File: src/rtl/commit_ctrl.sv
// In-order commit sequencer: retires the ROB head into the regfile, handshakes stores
// with the LSB, and raises flush/redirect on mispredicts. Optional counter: COMMIT_STAT_EN.
module commit_ctrl #(
  parameter int ROB_WIDTH = 4
) (
  input  logic                 clk_in,
  input  logic                 rst_in,
  input  logic                 rdy_in,
  input  logic                 head_valid,
  input  logic                 head_ready,
  input  logic [ROB_WIDTH-1:0] head_rob_id,
  input  logic [1:0]           head_type,
  input  logic [4:0]           head_rd,
  input  logic [31:0]          head_val,
  input  logic                 head_mispredict,
  input  logic [31:0]          head_target,
  output logic                 pop,
  output logic                 commit_ready,
  output logic [4:0]           commit_reg_id,
  output logic [31:0]          commit_val,
  output logic [ROB_WIDTH-1:0] commit_rob_id,
  output logic                 store_req,
  output logic [ROB_WIDTH-1:0] store_rob_id,
  input  logic                 store_done,
  output logic                 clear,
  output logic                 redirect_valid,
  output logic [31:0]          redirect_pc,
  output logic                 halt,
  output logic [31:0]          commit_count
);

  typedef enum logic [1:0] {RUN, STORE_WAIT, FLUSH, HALTED} state_t;

  state_t state, state_nxt;
  logic   eligible;
  logic   active;
  logic   mispredict_pop;
  logic   halt_pop;

  assign eligible = head_valid && head_ready;
  assign active   = rdy_in && !rst_in;

  always_ff @(posedge clk_in) begin
    if (rst_in)      state <= RUN;
    else if (rdy_in) state <= state_nxt;
  end

  always_comb begin
    state_nxt = state;
    case (state)
      RUN: begin
        if (eligible) begin
          case (head_type)
            2'd1:    state_nxt = STORE_WAIT;
            2'd2:    if (head_mispredict) state_nxt = FLUSH;
            2'd3:    state_nxt = HALTED;
            default: state_nxt = RUN;
          endcase
        end
      end
      STORE_WAIT: if (store_done) state_nxt = RUN;
      FLUSH:      state_nxt = RUN;
      default:    state_nxt = HALTED;
    endcase
  end

  always_comb begin
    pop          = 1'b0;
    commit_ready = 1'b0;
    store_req    = 1'b0;
    if (active) begin
      case (state)
        RUN: begin
          if (eligible) begin
            case (head_type)
              2'd0, 2'd2: begin
                pop          = 1'b1;
                commit_ready = (head_rd != 5'd0);
              end
              2'd1:    store_req = 1'b1;
              default: pop = 1'b1;
            endcase
          end
        end
        STORE_WAIT: pop = store_done;
        default: ;
      endcase
    end
    commit_reg_id = commit_ready ? head_rd     : '0;
    commit_val    = commit_ready ? head_val    : '0;
    commit_rob_id = commit_ready ? head_rob_id : '0;
  end

  // pop already implies RUN-with-eligible-head for these two types
  assign mispredict_pop = pop && (state == RUN) && (head_type == 2'd2) && head_mispredict;
  assign halt_pop       = pop && (state == RUN) && (head_type == 2'd3);

  always_ff @(posedge clk_in) begin
    if (rst_in) begin
      clear          <= 1'b0;
      redirect_valid <= 1'b0;
      redirect_pc    <= '0;
      halt           <= 1'b0;
      store_rob_id   <= '0;
    end else if (rdy_in) begin
      clear          <= mispredict_pop;
      redirect_valid <= mispredict_pop;
      if (mispredict_pop) redirect_pc  <= head_target;
      if (store_req)      store_rob_id <= head_rob_id;
      if (halt_pop)       halt         <= 1'b1;
    end
  end

`ifdef COMMIT_STAT_EN
  logic [31:0] count_q;

  always_ff @(posedge clk_in) begin
    if (rst_in)   count_q <= '0;
    else if (pop) count_q <= count_q + 32'd1;
  end

  assign commit_count = count_q;
`else
  assign commit_count = '0;
`endif

endmodule

File: config.mk
export PLATFORM = ihp-sg13g2
export DESIGN_NAME = commit_ctrl
export DESIGN_NICKNAME = d
export VERILOG_FILES = /design/src/rtl/commit_ctrl.sv
export SDC_FILE = /design/constraint.sdc
export NUM_CORES = 1
export LEC_CHECK = 0
export ABC_CLOCK_PERIOD_IN_PS = 1100
export BUFFER_PORTS_ARGS = -buffer_cell sg13g2_buf_4
export CORE_UTILIZATION = 40
export CTS_CLUSTER_DIAMETER = 50
export CTS_CLUSTER_SIZE = 8
export DETAILED_ROUTE_END_ITERATION = 16
export GPL_ROUTABILITY_DRIVEN = 0
export GPL_TIMING_DRIVEN = 0
export PLACE_DENSITY = 0.78
export SLEW_MARGIN = 10
export SYNTH_ARGS = -nofsm -noshare
export SYNTH_HDL_FRONTEND = slang
export SYNTH_SLANG_ARGS = --single-unit
File: constraint.sdc
create_clock -name clk_in -period 1.1 [get_ports clk_in]
set_input_delay 0.055 -clock clk_in [delete_from_list [all_inputs] [get_ports clk_in]]
set_output_delay 0.055 -clock clk_in [all_outputs]
set_load 0.02 [all_outputs]
# After elaboration in Yosys (flattened, before gate mapping)
# Cells that the tools add are included.
[totals]
register_bits = 40
latchBits = 0
ram_bits = 0
romBits = 0
inputBits = 82
out_inout_bits = 115
wordCells = 48
mem_count = 0
[classes]
n_addsub = 0
multipliers = 0
n_div = 0
magnitude_cmp = 0
n_eq_ne = 8
shift = 0
n_mux = 20
bitwise = 0
n_reduce_logical = 15
[ops]
columns = ["op", "n"]
rows = [
  ["2-to-1 mux 32 bit", 1],
  ["case mux 2 bit (3 select lines)", 2],
  ["2-to-1 mux 1 bit", 11],
  ["equality test 2 bit (second input constant)", 3],
  ["logical AND 1 bit", 6],
  ["2-to-1 mux 2 bit", 3],
  ["AND reduction 2 bit", 3],
  ["2-to-1 mux 5 bit", 1],
  ["nonzero test 5 bit", 1],
  ["equality test 2 x 1 -> 1 bit (second input constant)", 2],
  ["logical NOT 2 bit", 2],
  ["2-to-1 mux 4 bit", 1],
  ["inequality test 2 bit (second input constant)", 2],
  ["AND reduction 4 bit", 1],
  ["inequality test 3 bit (second input constant)", 1],
  ["case mux 1 bit (2 select lines)", 1],
  ["OR reduction 2 bit", 1],
  ["logical NOT 1 bit", 1],
]

# Longest topological paths before layout
# Gate-level depths: netlist of the first run.
[depth]
ltp_word = 9
ltp_mapped = 5
mapped_depth_nobuf = 3

# Worst setup path after synthesis of the first run
# OpenSTA, ideal clock, no wires.
[synth_path]
kind = "flip-flop to flip-flop"
from = "register state[0]"
to = "register redirect_pc[24]"
setup_ns = 0.122
arrival_time_ns = 0.958
required_ns = 0.978
path_slack_ns = 0.020
stages_incl_launch_ff = 5
n_path_buf = 1
period_less_slack_ns = 1.080
cell_sequence = "dfrbpq_1 > or2_1 > nor4_2 > buf_8 > mux2_1"
[synth_via]
elab_chain_cells = 7
elab_cells_between_ends = 8
cone_classes = "eq/ne (1); mux (2); reduce/logical (5)"
[synth_lines]
columns = ["item", "line_no", "text"]
rows = [
  ["start, declared", "34", "state_t state, state_nxt;"],
  ["start signal, assigned", "45", "else if (rdy_in) state <= state_nxt;"],
  ["equality test 2 x 1 -> 1 bit / logical NOT 2 bit (equally long branches)", "72, 95", ""],
  ["case mux 1 bit (2 select lines)", "72", "case (state)"],
  ["2-to-1 mux 1 bit", "71", "if (active) begin"],
  ["logical AND 1 bit * (3 in a row)", "95", "assign mispredict_pop = pop && (state == RUN) && (head_type == 2'd2) && head_mispredict;"],
  ["AND reduction 2 bit (no line) *", "n/a", ""],
  ["end signal, assigned", "108", "if (mispredict_pop) redirect_pc <= head_target;"],
  ["end, declared", "27", "output logic [31:0] redirect_pc,"],
]
# Mark *: on every way between the ends. The rest lies on a longest branch, timed or not.
# A chain may end at the register's enable or synchronous reset.

# Worst setup path in the final report of the first run
[layout_path]
from = "register state[1]"
to = "output port commit_val[13]"
[layout_via]
elab_chain_cells = 4
[layout_lines]
columns = ["item", "line_no", "text"]
rows = [
  ["logical NOT 2 bit", "72", ""],
  ["2-to-1 mux 1 bit", "72", ""],
  ["2-to-1 mux 1 bit", "71", ""],
  ["2-to-1 mux 32 bit", "90", "commit_val = commit_ready ? head_val : '0;"],
  ["end, declared", "20", "output logic [31:0] commit_val,"],
]
# No other way between the ends.

==> impl_metrics.yaml, run 1 <==
status:
  run_status: "finished with violations"
  failed_checks: "negative setup slack"
critical_path:
  worst-path-max-fanout: 5
  max_stage_delay_ns: 0.21
  crit_path_cell_trace: "nand3b_1 > or4_1 > buf_8 > buf_16 > buf_16 > buf_1 > nor3_2 > buf_8"
  path_class: "register to output pin"
  crit_path_end_kind: "output pin"
  cp.required_ns: 1.04
  cp_slowest_cell: "or4_1"
  arrival_ns: 1.30
  start_kind: "register"
  cp_num_buf_inv: 5
  crit_family: "simple AND/OR/NAND/NOR gates"
sta:
  fmax_ghz: 0.739
  fin_crit_ns: 1.35
  report.final.slew_viol_count: 0
  layout_setup_ws_ns: -0.253
  max-slew-margin-rel: 0.899
  finClkSkew_ns: 0.00647
  finalHoldViolCount: 0
  worstMarginPinSlew_ns: 0.254
  rsz0062_at_grt: "yes"
  finalHoldWorstSlack_ns: 0.0344
  setup_viol: 79
  fin_crit_sh: 1.23
  drv_fanout: 0
clock_tree:
  cts_max_level: 3
  clk_latency_ns: 0.22
  clkTransAtPathRegs_ns: 0.04
  tritoncts: "built"
  ctsRootBufferMaster: "buf_4"
  cts.sinks: 40
  cts_buffers: 9
  ctsLongestPathBuffers: 2
drt:
  vias: 2764
  drt-pass1-iter-count: 4
  via_per_inst: 4.64
  final_antenna_net_count: 0
  wl_per_cell_um: 25.1
  first_iter_violations: 146
  routed_wl_um: 15000
  drc: 0
synthesis:
  yosysSeqAreaShare: 0.408
  yosys_warnings: 1
  ys_ff_latch: 40
  synth_cell_types: 29
  mappedNetlistArea_um2: 4800
  syn_avg_cell_area_um2: 15.3
  syn-instance-count: 314
pwr:
  power.switching_mw: 0.544
  p_per_area_nw_per_um2: 354
  clkPwrFrac: 0.197
  p_leak_nw: 269
  p_sw_frac: 0.175
  pwr-share-comb: 0.163
  ir_drop_v: 0.00687
  p_int_mw: 2.56
  power_frac_seq: 0.640
global_routing:
  grt_pass1_wl_um: 21900
  grt_pass1_vias: 2956
  antenna_found_initial: 0
  grt-ovfl-total: 0
  grt_usage: 0.0948
  grt_max_degree: 9
floorplan:
  die_y_um: 145
  pin_count: 197
  num_rows: 28
  start_util: 0.416
  die_w_um: 145
  fp.dieArea_um2: 20900
  core_area_um2: 11500
  nWellTaps: 0
placed_design:
  dp.cells: 566
  post-dp-hpwl_um: 12200
  placed_area_um2: 7810
  portBuffers: 163
flow_run:
  drv_cap: 0
layout:
  layout.nets: 680
  fillers: 473
  design_area_um2: 8770
  diodes: 0
  synthToLayoutAreaGrowth_pct: 82.5
  stdcell_count: 596
  drive_gt1_frac: 0.418
  post-route-util: 0.760
worst_hold_path:
  hold_class: "input pin to register"
[state kept, by name (all words and copies together), names as in the netlist]
| register | flops |
|---|---|
| halt | 1 |
| store_rob_id | 4 |
| redirect_valid | 1 |
| redirect_pc | 32 |
| state | 2 |
[worst paths after layout]
kind                     start              to  slack (ns)  depth (start not counted)
setup / recovery      state[1]  commit_val[13]       -0.25                          8
hold / removal    head_type[1]            halt        0.03                          3
setup reg to reg      state[1]  redirect_pc[9]       -0.14                          8
hold reg to reg           halt            halt        0.32                          2
[placed cells by master, fill, tap and decap left out]
cell	netlist	routed
a21oi_1	1	1
a22oi_1	1	1
and2_1	6	6
and4_1	1	1
buf_1	45	61
buf_16	0	6
buf_2	2	10
buf_4	3	161
buf_8	3	27
dfrbpq_1	40	38
dfrbpq_2	0	2
inv_1	39	39
mux2_1	34	34
mux2_2	2	2
nand2_1	4	4
nand2b_1	1	1
nand2b_2	1	1
nand3b_1	3	3
nand4_1	1	1
nor2_1	7	6
nor2_2	0	1
nor2b_1	70	70
nor3_2	20	36
nor4_1	2	1
nor4_2	2	3
o21ai_1	4	4
or2_1	1	1
or3_1	1	1
or4_1	2	2
tiehi	1	40
tielo	1	32
[cell usage after synthesis]
cell type	number	area, um2
a22oi_1	1	10.8
nand2b_1	1	9.07
buf_4	3	43.5
buf_1	45	327
dfrbpq_1	40	1960
nor2_1	7	50.8
nor4_2	2	43.5
or2_1	1	9.07
nand4_1	1	10.9
or3_1	1	12.7
mux2_1	34	617
and2_1	6	54.4
or4_1	2	29.0
nor3_1	16	145
inv_1	39	212
tiehi	1	7.26
tielo	1	7.26
mux2_2	2	39.9
and4_1	1	14.5
nor3_2	20	327
buf_2	2	18.1
buf_8	3	70.8
a21oi_1	1	9.07
o21ai_1	4	36.3
nor4_1	2	21.8
nor2b_1	70	635
nand2_1	4	29.0
nand3b_1	3	38.1
nand2b_2	1	14.5
[logic make-up (layout without fill, tap and decap cells)]
kind of cell | after synthesis | in the layout | synth area share
multiplexers | 36 | 36 | 0.137
other | 2 | 72 | 0.00302
flip-flops | 40 | 40 | 0.408
buffers and inverters | 92 | 304 | 0.140
AND/OR/NAND/NOR | 138 | 138 | 0.301
AO/OA/AOI/OAI | 6 | 6 | 0.0117
[metal layers]
metal	global-route usage	wire length (um)	up-vias
Metal1	-	-	1493
Metal2	0.229	7710	1221
Metal3	0.157	6940	50
Metal4	0.00175	328	0
Metal5	0	0	-
[worst register-to-register path, stage by stage, from the launching register on]
cell and delay (ns):
dfrbpq_2 0.19, buf_1 0.08, buf_8 0.08, or2_1 0.12, nor4_2 0.19, buf_8 0.13
buf_8 0.08, buf_8 0.08, mux2_1 0.16
[power by group through the flow]
stage	Sequential (mW)	Clock [mW]	Combinational (mW)
finish	1.98	0.611	0.506
global route	1.98	0.700	0.544
CTS	1.98	0.626	0.478
detailed placement	2.01	0	0.443
global placement	2.01	0	0.426
floorplan	2.01	0	0.211
[final cells by class]
type | count | area, um2 | area share
plain buffers | 52 | 523 | 0.0596
clock buffers | 9 | 131 | 0.0149
inverters | 39 | 212 | 0.0242
multi-input cells | 180 | 2290 | 0.261
flip-flops and latches | 40 | 1960 | 0.224
tie cells | 72 | 523 | 0.0596
repair buffers | 204 | 3130 | 0.357
[per-stage QoR]
stage / total power, mW / setup TNS (ns) / setup WS (ns)
after floorplan: 2.22 / 0 / 0.0199
after global placement: 2.43 / -5.54 / -0.123
after detailed placement: 2.45 / -19.25 / -0.419
after CTS: 3.09 / -8.36 / -0.255
after global routing: 3.23 / -17.27 / -0.342
final: 3.10 / -12.65 / -0.253
[what timing repair did]
item / 4_1_cts / 5_1_grt
hold buffers: 0 / 0
setup buffers: 18 / 5
endpoints found under the setup margin: 80 / 72
resized for setup: 61 / 23
pin swaps: 15 / 20
(Power assumes the default switching activity.)
==> run 2, diff against run 1 <==
--- a/config.mk
+++ b/config.mk
@@ -6,11 +6,11 @@
 export NUM_CORES = 1
 export LEC_CHECK = 0
 export ABC_CLOCK_PERIOD_IN_PS = 1100
-export BUFFER_PORTS_ARGS = -buffer_cell sg13g2_buf_4
-export CORE_UTILIZATION = 40
+export CORE_UTILIZATION = 57
 export CTS_CLUSTER_DIAMETER = 50
 export CTS_CLUSTER_SIZE = 8
 export DETAILED_ROUTE_END_ITERATION = 16
+export DONT_BUFFER_PORTS = 1
 export GPL_ROUTABILITY_DRIVEN = 0
 export GPL_TIMING_DRIVEN = 0
 export PLACE_DENSITY = 0.78
==> run 2 against run 1 <==
The run still ends with negative setup slack unresolved. Setup slack improved by 0.0013 ns. Die area decreased by 23%. Worst hold slack got worse by 0.0045 ns. Combinational power decreased by 40%. Routed wire length decreased by 16%. Non-clock buffer count decreased by 156. Sequential share of layout area increased by 8.9 points. Clock power decreased by 0.7%.
==> impl_metrics.yaml, run 2 (synthesis gave the netlist of run 1 again) <==
status:
  run_status: "finished with violations"
  failed_checks: "negative setup slack"
clock_tree:
  ctsLongestPathBuffers: 2
  clk_latency_ns: 0.22
  ctsRootBufferMaster: "buf_4"
  cts.sinks: 40
  tritoncts: "built"
  clkTransAtPathRegs_ns: 0.04
  cts_buffers: 9
  cts_max_level: 3
layout:
  stdcell_count: 440
  largest-register: "redirect_pc"
  multi_input_area_um2: 2280
  layout.nets: 524
  synthToLayoutAreaGrowth_pct: 30.5
  regArea_um2: 1960
  final_cell_mix: "buf_1 (70), nor2b_1 (70), tiehi (40), inv_1 (39), dfrbpq_1 (39)"
  largest_reg_flops: 32
  post-route-util: 0.790
  drive_gt1_frac: 0.191
  fillers: 328
  diodes: 0
  reg.largest.list: "redirect_pc x32, store_rob_id x4, state x2"
  design_area_um2: 6270
placed_design:
  dp.cells: 401
  placed_area_um2: 5430
  post-dp-hpwl_um: 9960
  portBuffers: 0
  place_ws_ns: -0.412
critical_path:
  path_common_cell: "buf_16"
  crit_path_cell_trace: "nand3b_1 > or4_1 > buf_8 > buf_16 > buf_16 > buf_16 > nor3_2"
  cp.required_ns: 1.04
  max_stage_delay_ns: 0.24
  path_class: "register to output pin"
  worst-path-max-fanout: 8
  crit_path_end_kind: "output pin"
  start_kind: "register"
  arrival_ns: 1.30
  reg2reg_depth: 7
  cp_slowest_cell: "or4_1"
sta:
  worstMarginPinSlew_ns: 0.347
  rsz0062_at_grt: "yes"
  tns_ns: -7.97
  finalHoldViolCount: 0
  max-slew-margin-rel: 0.861
  fin_crit_sh: 1.23
  fmax_ghz: 0.740
  fin_crit_ns: 1.35
  layout_setup_ws_ns: -0.252
  finClkSkew_ns: 0.00352
  report.final.slew_viol_count: 0
  setup_viol: 44
  drv_fanout: 0
floorplan:
  die_w_um: 127
  start_util: 0.606
  die_y_um: 127
  pin_count: 197
  fp.dieArea_um2: 16100
  nWellTaps: 0
  num_rows: 23
  core_area_um2: 7930
global_routing:
  antenna_found_initial: 0
  grt_pass1_vias: 2399
  grt_usage: 0.104
  grt-ovfl-total: 0
  grt_pass1_wl_um: 17700
  grt_max_degree: 11
drt:
  drt-pass1-iter-count: 4
  drc: 0
  vias: 2228
  routed_wl_um: 12500
  wl_per_cell_um: 28.5
  final_antenna_net_count: 0
  first_iter_violations: 82
  via_per_inst: 5.06
worst_hold_path:
  hold_class: "input pin to register"
  hold_depth: 2
pwr:
  ir_drop_v: 0.00299
  p_leak_nw: 144
  p_per_area_nw_per_um2: 464
flow_run:
  drv_cap: 0
==> run 2: cell types whose count changed in the layout (fill, tap and decap cells not counted), sizes merged <==
| cell | previous run | this run |
|---|---|---|
| buf | 265 | 106 |
| dlygate4sd3 | 0 | 3 |
==> run 2: what timing repair did <==
item                       in CTS  in global routing
setup buffers                  19                 10
hold endpoints to repair        2                  0
hold buffers                    3                  0
setup endpoints to repair      80                 72
gates resized for setup        53                 16
pin swaps                      14                 19
==> run 2: layout make-up <==
cell class / count / share of cell area
Multi-Input combinational cell: 180 / 0.365
Sequential cell: 40 / 0.313
Inverter: 39 / 0.0339
Timing Repair Buffer: 48 / 0.105
Tie cell: 72 / 0.0834
Clock buffer: 9 / 0.0208
Buffer: 52 / 0.0799
==> run 2: stage by stage <==
stage | hold slack [ns] | power (mW)
floorplan | 0.160 | 2.22
global placement | 0.173 | 2.25
detailed placement | 0.176 | 2.26
CTS | 0.0130 | 2.90
global route | 0.00568 | 3.01
finish | 0.0299 | 2.90
==> run 2: per-layer routing <==
layer / wire, um / global-route usage / vias up
Metal4: 312 / 0.00653 / 0
Metal5: 0 / 0 / -
Metal1: - / - / 1179
Metal3: 5440 / 0.159 / 39
Metal2: 6780 / 0.263 / 1010
==> run 2: critical path, delay by kind of cell, from the launching register on <==
family | cells | cell delay [ns]
simple gates | 3 | 0.57
buf+inv | 4 | 0.31
flops | 1 | 0.19
==> run 2: where the power goes <==
part	internal (mW)	total [mW]	switching [mW]
clock network	0.300	0.607	0.308
logic	0.122	0.305	0.184
registers	1.98	1.99	0.0123
total	2.40	2.90	0.503
==> run 2: path summary, 6_finish.rpt <==
check	startpoint	end	slack, ns
worst max-delay path	state[1]	commit_val[13]	-0.25
worst min-delay path	head_target[26]	redirect_pc[26]	0.03
worst max register to register	state[1]	redirect_pc[18]	0
worst min register to register	state[0]	state[0]	0.36
==> run 3, diff against run 2 <==
--- a/config.mk
+++ b/config.mk
@@ -6,14 +6,15 @@
 export NUM_CORES = 1
 export LEC_CHECK = 0
 export ABC_CLOCK_PERIOD_IN_PS = 1100
-export CORE_UTILIZATION = 57
+export CORE_UTILIZATION = 56
 export CTS_CLUSTER_DIAMETER = 50
 export CTS_CLUSTER_SIZE = 8
 export DETAILED_ROUTE_END_ITERATION = 16
 export DONT_BUFFER_PORTS = 1
 export GPL_ROUTABILITY_DRIVEN = 0
 export GPL_TIMING_DRIVEN = 0
-export PLACE_DENSITY = 0.78
+export PLACE_DENSITY = 0.77
+export SKIP_LAST_GASP = 1
 export SLEW_MARGIN = 10
 export SYNTH_ARGS = -nofsm -noshare
 export SYNTH_HDL_FRONTEND = slang
==> run 3 against run 2 <==
The run still ends with negative setup slack unresolved. Sequential cell count unchanged. Global-route usage about the same. Via count up 0.13%. Clock skew down 0.0013 ns. Critical path depth unchanged. Largest power group unchanged.
==> impl_metrics.yaml, run 3 (synthesis gave the netlist of run 1 again) <==
status:
  run_status: "finished with violations"
  failed_checks: "negative setup slack"
placed_design:
  post-dp-hpwl_um: 10000
  place_ws_ns: -0.389
  dp.cells: 403
  portBuffers: 0
layout:
  largest_reg_flops: 32
  final_cell_mix: "nor2b_1 (70), buf_1 (68), tiehi (40), inv_1 (39), dfrbpq_1 (39)"
  stdcell_count: 437
  diodes: 0
  fillers: 355
  synthToLayoutAreaGrowth_pct: 32.1
  post-route-util: 0.759
  drive_gt1_frac: 0.192
  mostFrequentLayoutCell: "nor2b_1"
  largest-register: "redirect_pc"
  reg.largest.list: "redirect_pc x32, store_rob_id x4, state x2"
  regArea_um2: 1960
  multi_input_area_um2: 2300
  layout.nets: 521
critical_path:
  reg2reg_depth: 8
  r2r_setup_slack_ns: -0.09
  arrival_ns: 1.30
  cp_num_buf_inv: 4
  path_common_cell: "buf_16"
  path_class: "register to output pin"
  start_kind: "register"
  r2r_end: "redirect_pc[13]"
  startpoint: "state[1]"
  cp.required_ns: 1.04
  cp_slowest_cell: "or4_1"
  cp.depth: 7
  worst-path-max-fanout: 8
  endpoint: "commit_val[24]"
  crit_family: "simple AND/OR/NAND/NOR gates"
  r2r_start: "state[1]"
  crit_path_end_kind: "output pin"
  crit_path_cell_trace: "nand3b_1 > or4_1 > buf_8 > buf_16 > buf_16 > buf_16 > nor3_2"
  max_stage_delay_ns: 0.24
drt:
  vias: 2231
  drt-pass1-iter-count: 4
  drc: 0
  wl_per_cell_um: 28.7
  first_iter_violations: 85
  via_per_inst: 5.11
  final_antenna_net_count: 0
  routed_wl_um: 12500
sta:
  rsz0062_at_grt: "yes"
  drv_fanout: 0
  finClkSkew_ns: 0.00218
  report.final.slew_viol_count: 0
  fmax_ghz: 0.739
  layout_setup_ws_ns: -0.253
  fin_crit_sh: 1.23
  worstMarginPinSlew_ns: 0.278
  finalHoldViolCount: 0
  fin_crit_ns: 1.35
  setup_viol: 72
  max-slew-margin-rel: 0.889
worst_hold_path:
  hp-start: "head_type[1]"
  hold_class: "input pin to register"
  hold_depth: 3
clock_tree:
  cts_max_level: 3
  ctsRootBufferMaster: "buf_4"
  cts_buffers: 9
  clkTransAtPathRegs_ns: 0.04
  clk_latency_ns: 0.22
  cts.sinks: 40
  tritoncts: "built"
  ctsLongestPathBuffers: 2
pwr:
  p_leak_nw: 170
  ir_drop_v: 0.00456
  p_per_area_nw_per_um2: 458
floorplan:
  fp.dieArea_um2: 16300
  die_y_um: 128
  num_rows: 24
  nWellTaps: 0
  die_w_um: 128
  pin_count: 197
  core_area_um2: 8360
  start_util: 0.574
global_routing:
  grt_max_degree: 9
  antenna_found_initial: 0
  grt_pass1_wl_um: 17900
  grt_pass1_vias: 2388
  grt-ovfl-total: 0
  grt_usage: 0.103
flow_run:
  drv_cap: 0
run 3: cell count changes in the layout (fill, tap and decap cells not counted), sizes merged:
cell / change
dlygate4sd3: +1
buf: -4
run 3: how the worst min path moves through the flow:
stage                     endpoint  slack [ns]
global route        redirect_pc[2]       0.003
floorplan                     halt        0.16
detailed placement            halt        0.18
finish                    state[1]        0.02
global placement              halt        0.17
CTS                       state[1]        0.01
run 3: tightest hold or removal path, delay by kind of cell:
kind	cells	cell delay [ns]
simple gates	1	0.07
compound gates	2	0.08
run 3: through the flow:
| step | setup TNS, ns | power [mW] | hold slack [ns] | instance area (um2) |
|---|---|---|---|---|
| 5_1_grt | -15.67 | 3.01 | 0.00328 | 6340 |
| 4_1_cts | -8.13 | 2.90 | 0.0106 | 6160 |
| 2_1_floorplan | 0 | 2.22 | 0.160 | 5310 |
| 3_5_place_dp | -18.79 | 2.26 | 0.177 | 5450 |
| 6_report | -9.82 | 2.91 | 0.0175 | 6340 |
| 3_3_place_gp | -5.26 | 2.25 | 0.175 | 5310 |
run 3: layer usage:
metal   GRT usage  vias up  wire (um)  part of all wire
Metal2      0.269     1011       6720              0.54
Metal3      0.158       48       5400              0.43
Metal5          0        -          0                 0
Metal1          -     1172          -                 -
Metal4          0        0        414             0.033
run 3: layout make-up:
class                           count  share of cell area
Buffer                             52              0.0824
Sequential cell                    40               0.309
Multi-Input combinational cell    180               0.362
Inverter                           39              0.0335
Tie cell                           72              0.0824
Clock buffer                        9              0.0206
Timing Repair Buffer               45               0.110
run 3: power by group:
part	total [mW]	switching, mW	internal [mW]
sequential	1.99	0.0120	1.98
clock	0.605	0.306	0.299
combinational	0.311	0.184	0.127
run 3: what timing repair did:
| item | CTS | global route |
|---|---|---|
| setup endpoints to repair | 79 | 73 |
| pin swaps | 15 | 16 |
| resized for setup | 58 | 13 |
| setup buffers | 12 | 13 |
| endpoints found under the hold margin | 2 | 1 |
| hold buffers | 3 | 1 |
